`config.mk`:
```
export PLATFORM = asap7
export DESIGN_NAME = gyro_direction_detect_flat
export DESIGN_NICKNAME = d
export VERILOG_FILES = /design/src/rtl/gyro_direction_detect_pkg.sv /design/src/rtl/gyro_direction_detect_if.sv /design/src/rtl/gyro_axis_classifier.sv /design/src/rtl/gyro_direction_detect.sv /design/src/flat_wrapper.sv
export SDC_FILE = /design/constraint.sdc
export NUM_CORES = 1
export LEC_CHECK = 0
export BUFFER_PORTS_ARGS = -buffer_cell BUFx2_ASAP7_75t_R
export CAP_MARGIN = 20
export CORE_ASPECT_RATIO = 1.1
export CORE_MARGIN = 1
export CORE_UTILIZATION = 40
export CORNER = TC
export DETAILED_ROUTE_END_ITERATION = 12
export GPL_TIMING_DRIVEN = 0
export HOLD_SLACK_MARGIN = 10.0
export SYNTH_ARGS = -nofsm -noshare
export SYNTH_HDL_FRONTEND = slang
export SYNTH_SLANG_ARGS = --single-unit
```
`constraint.sdc`:
```
# times in ps, capacitances in fF
create_clock -name clk -period 590 [get_ports clk]
set_input_delay 29.5 -clock clk [delete_from_list [all_inputs] [get_ports clk]]
set_output_delay 29.5 -clock clk [all_outputs]
set_load 0.5 [all_outputs]
```
`src/rtl/gyro_direction_detect_pkg.sv`:
```
// Shared types and default constants for the gyro direction detector.
// Imported by the interface, the axis classifier and the top level.
package gyro_dir_pkg;

  typedef enum logic [1:0] {
    AX_NEUTRAL = 2'd0,
    AX_POS     = 2'd1,
    AX_NEG     = 2'd2
  } axis_state_t;

  localparam int DEF_DATA_W    = 16;
  localparam int DEF_TH_ON     = 1000;
  localparam int DEF_TH_OFF    = 600;
  localparam int DEF_PERSIST   = 3;
  localparam int DEF_STALE_CYC = 1000;

endpackage

```
`src/rtl/gyro_direction_detect_if.sv`:
```
// Sample strobe and rate inputs plus direction flag outputs.
// master drives samples, slave is the detector.
interface gyro_direction_detect_if
  import gyro_dir_pkg::*;
#(
  parameter int DATA_W = DEF_DATA_W
);
  logic                     sample_valid;
  logic signed [DATA_W-1:0] rate_x;
  logic signed [DATA_W-1:0] rate_y;
  logic signed [DATA_W-1:0] rate_z;
  logic                     gyroX;
  logic                     gyro_X;
  logic                     gyroY;
  logic                     gyro_Y;
  logic                     gyroZ;
  logic                     gyro_Z;
  logic                     flags_valid;
  logic                     gyro_stale;

  modport master (
    output sample_valid, rate_x, rate_y, rate_z,
    input  gyroX, gyro_X, gyroY, gyro_Y, gyroZ, gyro_Z,
    input  flags_valid, gyro_stale
  );

  modport slave (
    input  sample_valid, rate_x, rate_y, rate_z,
    output gyroX, gyro_X, gyroY, gyro_Y, gyroZ, gyro_Z,
    output flags_valid, gyro_stale
  );

endinterface

```
`src/rtl/gyro_axis_classifier.sv`:
```
// One axis: hysteresis thresholds plus persistence counting.
// All compares are signed against constants, never negating the input.
module gyro_axis_classifier
  import gyro_dir_pkg::*;
#(
  parameter int DATA_W  = DEF_DATA_W,
  parameter int TH_ON   = DEF_TH_ON,
  parameter int TH_OFF  = DEF_TH_OFF,
  parameter int PERSIST = DEF_PERSIST
) (
  input  logic                     clk,
  input  logic                     reset,
  input  logic                     i_force_neutral,
  input  logic                     i_upd,
  input  logic signed [DATA_W-1:0] i_rate,
  output axis_state_t              o_state
);
  localparam int CW = $clog2(PERSIST + 1);
  localparam logic signed [DATA_W-1:0] C_ON_P  = DATA_W'(TH_ON);
  localparam logic signed [DATA_W-1:0] C_ON_N  = DATA_W'(-TH_ON);
  localparam logic signed [DATA_W-1:0] C_OFF_P = DATA_W'(TH_OFF);
  localparam logic signed [DATA_W-1:0] C_OFF_N = DATA_W'(-TH_OFF);
  localparam logic [CW-1:0] C_P   = CW'(PERSIST);
  localparam logic [CW-1:0] C_ONE = CW'(1);

  axis_state_t r_state;
  logic [CW-1:0] r_pos;
  logic [CW-1:0] r_neg;
  logic [CW-1:0] w_pos_inc;
  logic [CW-1:0] w_neg_inc;
  logic w_ge_on;
  logic w_le_non;
  logic w_lt_off;
  logic w_gt_noff;

  assign w_ge_on   = i_rate >= C_ON_P;
  assign w_le_non  = i_rate <= C_ON_N;
  assign w_lt_off  = i_rate <  C_OFF_P;
  assign w_gt_noff = i_rate >  C_OFF_N;
  assign w_pos_inc = (r_pos == C_P) ? r_pos : r_pos + C_ONE;
  assign w_neg_inc = (r_neg == C_P) ? r_neg : r_neg + C_ONE;
  assign o_state   = r_state;

  always_ff @(posedge clk) begin
    if (reset || i_force_neutral) begin
      r_state <= AX_NEUTRAL;
      r_pos   <= '0;
      r_neg   <= '0;
    end else if (i_upd) begin
      r_pos <= '0;
      r_neg <= '0;
      unique case (r_state)
        AX_NEUTRAL: begin
          if (w_ge_on) begin
            if (w_pos_inc == C_P) r_state <= AX_POS;
            else                  r_pos   <= w_pos_inc;
          end else if (w_le_non) begin
            if (w_neg_inc == C_P) r_state <= AX_NEG;
            else                  r_neg   <= w_neg_inc;
          end
        end
        AX_POS: begin
          // a hard swing counts as the first opposite sample
          if (w_lt_off) begin
            if (w_le_non && PERSIST == 1) begin
              r_state <= AX_NEG;
            end else begin
              r_state <= AX_NEUTRAL;
              if (w_le_non) r_neg <= C_ONE;
            end
          end
        end
        AX_NEG: begin
          if (w_gt_noff) begin
            if (w_ge_on && PERSIST == 1) begin
              r_state <= AX_POS;
            end else begin
              r_state <= AX_NEUTRAL;
              if (w_ge_on) r_pos <= C_ONE;
            end
          end
        end
        default: r_state <= AX_NEUTRAL;
      endcase
    end
  end

endmodule

```
`src/rtl/gyro_direction_detect.sv`:
```
// Gyro rate samples to six direction flags for the motor-control FSM.
// Stage 1 registers the sample, stage 2 classifies; a stale timer clears all.
module gyro_direction_detect
  import gyro_dir_pkg::*;
#(
  parameter int DATA_W    = DEF_DATA_W,
  parameter int TH_ON     = DEF_TH_ON,
  parameter int TH_OFF    = DEF_TH_OFF,
  parameter int PERSIST   = DEF_PERSIST,
  parameter int STALE_CYC = DEF_STALE_CYC
) (
  input logic              clk,
  input logic              reset,
  gyro_direction_detect_if.slave bus
);
  localparam int TW = $clog2(STALE_CYC + 1);
  localparam logic [TW-1:0] C_T_MAX = TW'(STALE_CYC);
  localparam logic [TW-1:0] C_T_EXP = TW'(STALE_CYC - 1);

  logic                     r_s1_valid;
  logic signed [DATA_W-1:0] r_s1_x;
  logic signed [DATA_W-1:0] r_s1_y;
  logic signed [DATA_W-1:0] r_s1_z;
  logic [TW-1:0]            r_timer;
  logic                     r_stale;
  logic                     r_flags_valid;
  logic                     w_expire;
  axis_state_t              w_st_x;
  axis_state_t              w_st_y;
  axis_state_t              w_st_z;

  // a strobe landing in the expiry cycle keeps the data fresh
  assign w_expire = !bus.sample_valid && (r_timer == C_T_EXP);

  always_ff @(posedge clk) begin
    if (reset) begin
      r_s1_valid    <= 1'b0;
      r_s1_x        <= '0;
      r_s1_y        <= '0;
      r_s1_z        <= '0;
      r_timer       <= '0;
      r_stale       <= 1'b0;
      r_flags_valid <= 1'b0;
    end else begin
      r_s1_valid    <= bus.sample_valid;
      r_flags_valid <= r_s1_valid;
      if (bus.sample_valid) begin
        r_s1_x <= bus.rate_x;
        r_s1_y <= bus.rate_y;
        r_s1_z <= bus.rate_z;
      end
      if (bus.sample_valid)      r_timer <= '0;
      else if (r_timer != C_T_MAX) r_timer <= r_timer + TW'(1);
      if (w_expire)        r_stale <= 1'b1;
      else if (r_s1_valid) r_stale <= 1'b0;
    end
  end

  gyro_axis_classifier #(
    .DATA_W(DATA_W), .TH_ON(TH_ON), .TH_OFF(TH_OFF), .PERSIST(PERSIST)
  ) u_ax_x (
    .clk(clk), .reset(reset), .i_force_neutral(w_expire),
    .i_upd(r_s1_valid), .i_rate(r_s1_x), .o_state(w_st_x)
  );

  gyro_axis_classifier #(
    .DATA_W(DATA_W), .TH_ON(TH_ON), .TH_OFF(TH_OFF), .PERSIST(PERSIST)
  ) u_ax_y (
    .clk(clk), .reset(reset), .i_force_neutral(w_expire),
    .i_upd(r_s1_valid), .i_rate(r_s1_y), .o_state(w_st_y)
  );

  gyro_axis_classifier #(
    .DATA_W(DATA_W), .TH_ON(TH_ON), .TH_OFF(TH_OFF), .PERSIST(PERSIST)
  ) u_ax_z (
    .clk(clk), .reset(reset), .i_force_neutral(w_expire),
    .i_upd(r_s1_valid), .i_rate(r_s1_z), .o_state(w_st_z)
  );

  assign bus.gyroX       = (w_st_x == AX_POS);
  assign bus.gyro_X      = (w_st_x == AX_NEG);
  assign bus.gyroY       = (w_st_y == AX_POS);
  assign bus.gyro_Y      = (w_st_y == AX_NEG);
  assign bus.gyroZ       = (w_st_z == AX_POS);
  assign bus.gyro_Z      = (w_st_z == AX_NEG);
  assign bus.flags_valid = r_flags_valid;
  assign bus.gyro_stale  = r_stale;

endmodule

```
`src/flat_wrapper.sv`:
```
// flat-port wrapper written by rule: the top's interface ports become plain ports
module gyro_direction_detect_flat import gyro_dir_pkg::*;
#(
  parameter int DATA_W    = DEF_DATA_W,
  parameter int TH_ON     = DEF_TH_ON,
  parameter int TH_OFF    = DEF_TH_OFF,
  parameter int PERSIST   = DEF_PERSIST,
  parameter int STALE_CYC = DEF_STALE_CYC
)
  (clk, reset, bus_sample_valid, bus_rate_x, bus_rate_y, bus_rate_z, bus_gyroX, bus_gyro_X, bus_gyroY, bus_gyro_Y, bus_gyroZ, bus_gyro_Z, bus_flags_valid, bus_gyro_stale);
  gyro_direction_detect_if #(.DATA_W(DATA_W)) bus_i ();
  input logic clk;
  input logic reset;
  input wire logic [$bits(bus_i.sample_valid)-1:0] bus_sample_valid;
  input wire logic [$bits(bus_i.rate_x)-1:0] bus_rate_x;
  input wire logic [$bits(bus_i.rate_y)-1:0] bus_rate_y;
  input wire logic [$bits(bus_i.rate_z)-1:0] bus_rate_z;
  output wire logic [$bits(bus_i.gyroX)-1:0] bus_gyroX;
  output wire logic [$bits(bus_i.gyro_X)-1:0] bus_gyro_X;
  output wire logic [$bits(bus_i.gyroY)-1:0] bus_gyroY;
  output wire logic [$bits(bus_i.gyro_Y)-1:0] bus_gyro_Y;
  output wire logic [$bits(bus_i.gyroZ)-1:0] bus_gyroZ;
  output wire logic [$bits(bus_i.gyro_Z)-1:0] bus_gyro_Z;
  output wire logic [$bits(bus_i.flags_valid)-1:0] bus_flags_valid;
  output wire logic [$bits(bus_i.gyro_stale)-1:0] bus_gyro_stale;
  assign bus_i.sample_valid = bus_sample_valid;
  assign bus_i.rate_x = bus_rate_x;
  assign bus_i.rate_y = bus_rate_y;
  assign bus_i.rate_z = bus_rate_z;
  assign bus_gyroX = bus_i.gyroX;
  assign bus_gyro_X = bus_i.gyro_X;
  assign bus_gyroY = bus_i.gyroY;
  assign bus_gyro_Y = bus_i.gyro_Y;
  assign bus_gyroZ = bus_i.gyroZ;
  assign bus_gyro_Z = bus_i.gyro_Z;
  assign bus_flags_valid = bus_i.flags_valid;
  assign bus_gyro_stale = bus_i.gyro_stale;
  gyro_direction_detect #(.DATA_W(DATA_W), .TH_ON(TH_ON), .TH_OFF(TH_OFF), .PERSIST(PERSIST), .STALE_CYC(STALE_CYC)) u_core (.clk(clk), .reset(reset), .bus(bus_i));
endmodule
```
==> results of run 1 <==
## cell usage after synthesis, types with 4 or more instances
cell type	instances
AND2x2	25
AND3x1	19
AND4x1	7
AND5x1	8
AO21x1	15
AO32x1	8
BUFx2	22
DFFHQNx1	79
INVx1	33
NAND2x1	66
NOR2x1	10
NOR3x1	4
OA211x2	56
OA21x2	15
OAI21x1	7
OR2x2	11
OR3x1	17
OR4x1	5
OR5x1	4
## final cells by class
class / count / area [um2] / area share, %
buffer: 24 / 1.78 / 2.42
tap: 90 / 2.62 / 3.58
clock inverter: 1 / 0.0729 / 0.0994
clock buffer: 15 / 2.58 / 3.52
sequential: 79 / 23.0 / 31.4
timing repair buffer: 159 / 11.6 / 15.8
inverter: 33 / 1.44 / 1.97
multi-input combinational: 294 / 30.2 / 41.2
## where the power goes
part	internal, mW	total [mW]	switching [mW]
registers	0.166	0.176	0.00935
clock network	0.0877	0.145	0.0574
logic	0.0383	0.0659	0.0276
## metrics by stage
step                      cells  power, mW  hold WS [ps]
after floorplan             430      0.224          25.0
after global placement      578      0.236          48.7
after detailed placement    578      0.237          48.5
after CTS                   687      0.387          10.0
after global routing        695      0.397          21.5
final                       695      0.387          24.1
## kinds of logic after synthesis
| group | count (synthesis) | synth area share, % |
|---|---|---|
| and+or+nand+nor | 178 | 29.3 |
| AOI/OAI and AO/OA | 114 | 23.7 |
| DFF | 79 | 40.8 |
| buffers and inverters | 57 | 5.70 |
| xor gates and xnor gates | 2 | 0.568 |
## how the worst min path moves through the flow
stage / startpoint / slack, ps / cells after the start / end
final: reset / 24 / 5 / u_core.bus.flags_valid
after global routing: reset / 22 / 5 / u_core.bus.flags_valid
after CTS: bus_rate_x[11] / 10 / 3 / u_core.r_s1_x[11]
after detailed placement: reset / 48 / 2 / u_core.bus.flags_valid
after global placement: reset / 49 / 2 / u_core.bus.flags_valid
after floorplan: reset / 25 / 1 / u_core.bus.flags_valid
## tightest hold or removal path: cells and delay by family
kind | cells | cell delay [ps]
buf+inv | 4 | 67
simple gates | 1 | 8
## registers in the layout, indices dropped and copies added, names as in the netlist, 2 cells and up
name	count
u_core.u_ax_x.o_state	2
u_core.u_ax_y.r_pos	2
u_core.r_timer	10
u_core.u_ax_x.r_pos	2
u_core.u_ax_x.r_neg	2
u_core.u_ax_z.r_neg	2
u_core.r_s1_x	16
u_core.r_s1_y	16
u_core.u_ax_z.r_pos	2
u_core.u_ax_y.o_state	2
u_core.u_ax_y.r_neg	2
u_core.r_s1_z	16
u_core.u_ax_z.o_state	2
## metal layers
layer | vias up | global-route usage (%) | wire length, um
M7 | - | 0 | 0
M1 | 1880 | - | -
M6 | 0 | 0 | 0
M3 | 171 | 14.4 | 553
M4 | 43 | 2.16 | 68
M5 | 0 | 3.45 | 53
M2 | 2442 | 16.7 | 484
## cells in the final DEF (no fill, tap or decap), types with 3 or more instances in the layout
master / instances
OR3x1: 17
OA211x2: 56
AND5x1: 8
BUFx24: 3
NOR3x1: 4
OA21x2: 15
BUFx2: 181
AO32x1: 8
OAI21x1: 7
NAND2x1: 66
AND3x1: 19
OR2x2: 11
NOR2x1: 10
AND2x2: 25
AO21x1: 15
BUFx4: 9
AND4x1: 7
INVx1: 33
OR5x1: 4
OR4x1: 5
DFFHQNx1: 79
BUFx4f: 3
==> metrics.yaml, run 1 <==
reg2reg_to: "u_core.u_ax_z.r_pos[0]"
crit_start: "u_core.r_timer[0]"
port_buffers: 58
clock_skew_ps: 4.07
post-route-util_pct: 53.5
fp-row-count: 45
fmax_mhz: 3370
cts_buffer_depth: 2
netlist.area_leader.share_pct: 40.8
hold_class: "in2reg"
tns_ps: 0
pin_count: 59
yosysSeqAreaShare_pct: 40.8
grt_overflow: 0
p_per_area_mw_per_mm2: 5270
routedWlPerCell_um: 1.67
netlist_area_um2: 56.5
slew_viol_final: 0
final_area_um2: 73.4
syn_to_final_growth_pct: 29.9
track_usage_pct: 7.50
worst_ep_arrival_time_ps: 357
hold_violations: 0
clkTransAtPathRegs_ps: 26
cts_tree: "built"
crit_path_end_kind: "flop"
worstMarginPinSlew_ps: 68.3
ir_worst_vdd_uv: 3720
yosysWarnings: 1
ys.flop_type: "DFFHQNx1"
r2r-start: "u_core.r_timer[0]"
root_buffer: "BUFx4"
placed_area_um2: 63.3
crit_cells: 6
synthCells: 430
hpwl_um: 833
crit_fanout: 10
die_w_um: 13.3
die_h_um: 14.5
cp_slowest_cell: "DFFHQNx1"
pre_cts_ws_ps: 299
initial_utilization_pct: 41.2
htreeDepth: 3
vias: 4536
drc: 0
leakage_nw: 62.4
detail-route-antenna-nets: 0
syn_area_per_cell_um2: 0.131
cp-endpoint: "u_core.u_ax_z.r_pos[0]"
maxSlewHeadroom_pct: 78.6
cts.hold.buffers_added: 93
fin_crit_ps: 297
status: "completed"
path_cells: "OR3x1, OR3x1, OA21x2, BUFx3, BUFx3, OA211x2"
required_ps: 650
drv_cap: 0
syn-num-nets: 481
crit_family: "simple AND/OR/NAND/NOR gates"
critical_path_class: "reg2reg"
synth_area_leaders: "DFFHQNx1, OA211x2, NAND2x1"
setup_viol: 0
crit_path_start_kind: "flop"
routabilityCongestion: 0.529
clkSinkCount: 79
grt_pass1_vias: 4445
cts_resized: 0
coreArea_um2: 137
n_fill_cell: 706
ys_ff_latch: 79
post-route-period-util_pct: 50.4
dieArea_um2: 193
yosysTopAreaCell: "DFFHQNx1"
grt_max_degree: 14
fin_nets: 651
via_per_inst: 6.53
ys_types: 32
worst_slack_ps: 293
r2r_slack_ps: 293
drt_pass1_iterations: 4
cts_made_buffers: 9
drive_gt1_share_pct: 51.7
totalWireLength_um: 1160
cts_setup_buffers: 0
clk-insertion-delay-late_ps: 64
slowest_delay_ps: 72
grt_pass1_wl_um: 1920
n_antenna_cell: 0
ff2ff_path_depth: 6
rsz0062_at_grt: "no"
drt-initial-drc-count: 88
crit_buf_inv: 2
synth-async-reset-ratio_pct: 0
No activity file was read; power rests on OpenSTA's default activity.
==> run 2: changes to the inputs <==
==> constraint.sdc (replaced) <==
# times in ps, capacitances in fF
create_clock -name clk -period 270 [get_ports clk]
set_input_delay 13.5 -clock clk [delete_from_list [all_inputs] [get_ports clk]]
set_output_delay 13.5 -clock clk [all_outputs]
set_load 0.5 [all_outputs]
==> run 2 against run 1 <==
Compared with the run above:
- global-route usage increased by 0.10 points
- sequential share of layout area decreased by 1.6 points
- clock power is 56% higher
- die area unchanged
- fmax grew 6.9%
- non-clock buffer count rose by 60
- first-iteration DRC count grew 40%
- the run now ends with negative setup slack unresolved
- sequential power is 120% higher
- routed wire length up 0.43%
==> metrics.yaml, run 2 (synthesis gave the netlist of run 1 again) <==
cts_made_buffers: 9  # unchanged
fp-row-count: 45  # unchanged
layout_common_cells: "BUFx2, DFFHQNx1, NAND2x1"
drt_pass1_iterations: 4  # unchanged
track_usage_pct: 7.61  # +0.10 points
power_frac_seq_pct: 49.5  # +4.1 points
vias: 4691  # +3.4%
crit_buf_inv: 0  # -2
final_common_cell: "BUFx2"
crit_path_start_kind: "flop"
grt_pass1_wl_um: 1940  # +1.4%
crit_path_end_kind: "flop"
final_cell_count_no_fill: 753  # +8.3%
grt_max_degree: 13  # -1
cp_slowest_cell: "OR5x1"
slew_viol_final: 0  # unchanged
fin_crit_ps: 278  # -19.2 ps
cts_tree: "built"
pwr-share-clk_pct: 29.4  # -8.1 points
crit_family: "simple AND/OR/NAND/NOR gates"
crit_fanout: 4  # -6
slowest_delay_ps: 62  # -10 ps
worst_path_most_repeated_cell: "OA21x2"
pin_count: 59  # unchanged
r2r-start: "u_core.r_s1_x[14]"
ir_worst_vdd_uv: 4670  # +26%
drive_gt1_share_pct: 56.3  # +4.5 points
drv_cap: 0  # unchanged
routabilityCongestion: 0.550  # +4.0%
die_h_um: 14.5  # unchanged
fmax_mhz: 3600  # +6.9%
dp.cells: 578  # unchanged
hold_ws_ps: 11.9  # -12.2 ps
clk-insertion-delay-late_ps: 64  # about the same
setup_viol: 2  # +2
hold_violations: 0  # unchanged
grt_overflow: 0  # unchanged
hold_class: "in2reg"
crit_start: "u_core.r_s1_x[14]"
switchingPower_mw: 0.201  # +110%
htreeDepth: 3  # unchanged
critical_path_class: "reg2reg"
hpwl_um: 799  # -4.1%
crit_cells: 6  # unchanged
cp-endpoint: "u_core.u_ax_x.o_state[0]"
clock_skew_ps: 4.54  # +0.470 ps
maxSlewHeadroom_pct: 77.8  # -0.84 points
ff2ff_path_depth: 6  # unchanged
swShare_pct: 26.1  # +1.7 points
required_ps: 323  # -327 ps
root_buffer: "BUFx4"
status: "complete, but fails checks"
post-route-period-util_pct: 103  # +53 points
grt_pass1_vias: 4535  # +2.0%
drt-initial-drc-count: 123  # +40%
clkTransAtPathRegs_ps: 24  # about the same
clkSinkCount: 79  # unchanged
r2r_slack_ps: -8  # -301 ps
n_antenna_cell: 0  # unchanged
detail-route-antenna-nets: 0  # unchanged
drc: 0  # unchanged
p_int_mw: 0.570  # +95%
port_buffers: 58  # unchanged
n_fill_cell: 728  # +3.1%
violations: "negative setup slack"
reg2reg_to: "u_core.u_ax_x.o_state[0]"
leakage_nw: 68.1  # +9.3%
cts_buffer_depth: 2  # unchanged
worst_slack_ps: -7.95  # -301 ps
totalWireLength_um: 1160  # +0.43%
reg_top3: "u_core.r_s1_x (16), u_core.r_s1_y (16), u_core.r_s1_z (16)"
p_comb_share_pct: 21.2  # +4.2 points
fin_nets: 711  # +9.2%
p_per_area_mw_per_mm2: 9970  # +89%
die_w_um: 13.3  # unchanged
syn_to_final_growth_pct: 36.9
worstMarginPinSlew_ps: 71.0  # +2.68 ps
coreArea_um2: 137  # unchanged
via_per_inst: 6.23  # -4.5%
path_cells: "OR5x1, OA21x2, AO211x2, AOI221x1, AND5x1, OA21x2"
rsz0062_at_grt: "yes"
dieArea_um2: 193  # unchanged
initial_utilization_pct: 41.2  # unchanged
worst_ep_arrival_time_ps: 331  # -26 ps
routedWlPerCell_um: 1.54  # -7.3%
==> run 2: cell types whose count changed in the layout (fill, tap and decap cells not counted) <==
cell / previous run / this run
AO22x2: 0 / 1
BUFx6f: 0 / 1
BUFx24: 3 / 0
BUFx3: 2 / 31
AO22x1: 1 / 0
BUFx4f: 3 / 1
DFFHQNx1: 79 / 78
BUFx2: 181 / 210
INVx3: 1 / 2
DFFHQNx2: 0 / 1
BUFx10: 0 / 3
==> run 2: routing by layer <==
layer | routed length (um) | part of all wire (%) | vias to the layer above | global-route usage [%]
M6 | 0 | 0 | 0 | 0
M7 | 0 | 0 | - | 0
M4 | 80 | 6.9 | 45 | 2.20
M5 | 52 | 4.5 | 0 | 3.53
M3 | 559 | 48 | 205 | 14.7
M2 | 472 | 41 | 2443 | 16.8
M1 | - | - | 1998 | -
==> run 2: area by class of cell <==
cell class	count	area, um2	area share, %
well taps	90	2.62	3.39
multi-input cells	294	30.2	39.1
repair buffers	219	16.4	21.2
flip-flops and latches	79	23.1	29.8
plain buffers	24	1.88	2.43
clock buffers	12	1.53	1.98
clock inverters	2	0.146	0.189
inverters	33	1.44	1.87
==> run 2: worst min path at each step <==
stage                    from                      to  slack [ps]  depth (start not counted)
6_report       bus_rate_y[12]       u_core.r_s1_y[12]          12                          4
3_3_place_gp            reset  u_core.bus.flags_valid          31                          2
5_1_grt        bus_rate_y[12]       u_core.r_s1_y[12]          10                          4
2_1_floorplan           reset  u_core.bus.flags_valid           9                          1
3_5_place_dp            reset  u_core.bus.flags_valid          31                          2
4_1_cts        bus_rate_x[11]       u_core.r_s1_x[11]          10                          4
==> run 2: what timing repair did <==
| action | in CTS | in global routing |
|---|---|---|
| pin swaps | 5 | 15 |
| setup endpoints to repair | 16 | 10 |
| setup buffers | 20 | 10 |
| gates resized for setup | 1 | 5 |
| hold buffers | 111 | 20 |
| endpoints found under the hold margin | 61 | 20 |
==> run 2: power groups by stage <==
stage	registers [mW]	clock network [mW]	logic (mW)
after CTS	0.382	0.229	0.155
after global routing	0.383	0.240	0.172
after global placement	0.398	0	0.118
after detailed placement	0.398	0	0.119
after floorplan	0.395	0	0.0951
final	0.381	0.226	0.163
==> run 2: worst min-delay path: cells and delay by family <==
kind	cells	cell delay, ps
AO/OA/AOI/OAI	1	29
buffers and inverters	3	49
==> run 2: per-stage QoR <==
step                util, %  power (mW)  TNS (ps)  instance area (um2)  setup slack, ps
floorplan                 -       0.490     -8.34                 56.5            -6.70
global placement       46.2       0.516     -85.9                 63.3            -17.7
detailed placement     46.2       0.517      -101                 63.3            -19.5
CTS                    54.6       0.765     -16.4                 74.9            -7.61
global route           56.4       0.794     -29.3                 77.3            -15.2
finish                 56.4       0.771     -11.4                 77.3            -7.95
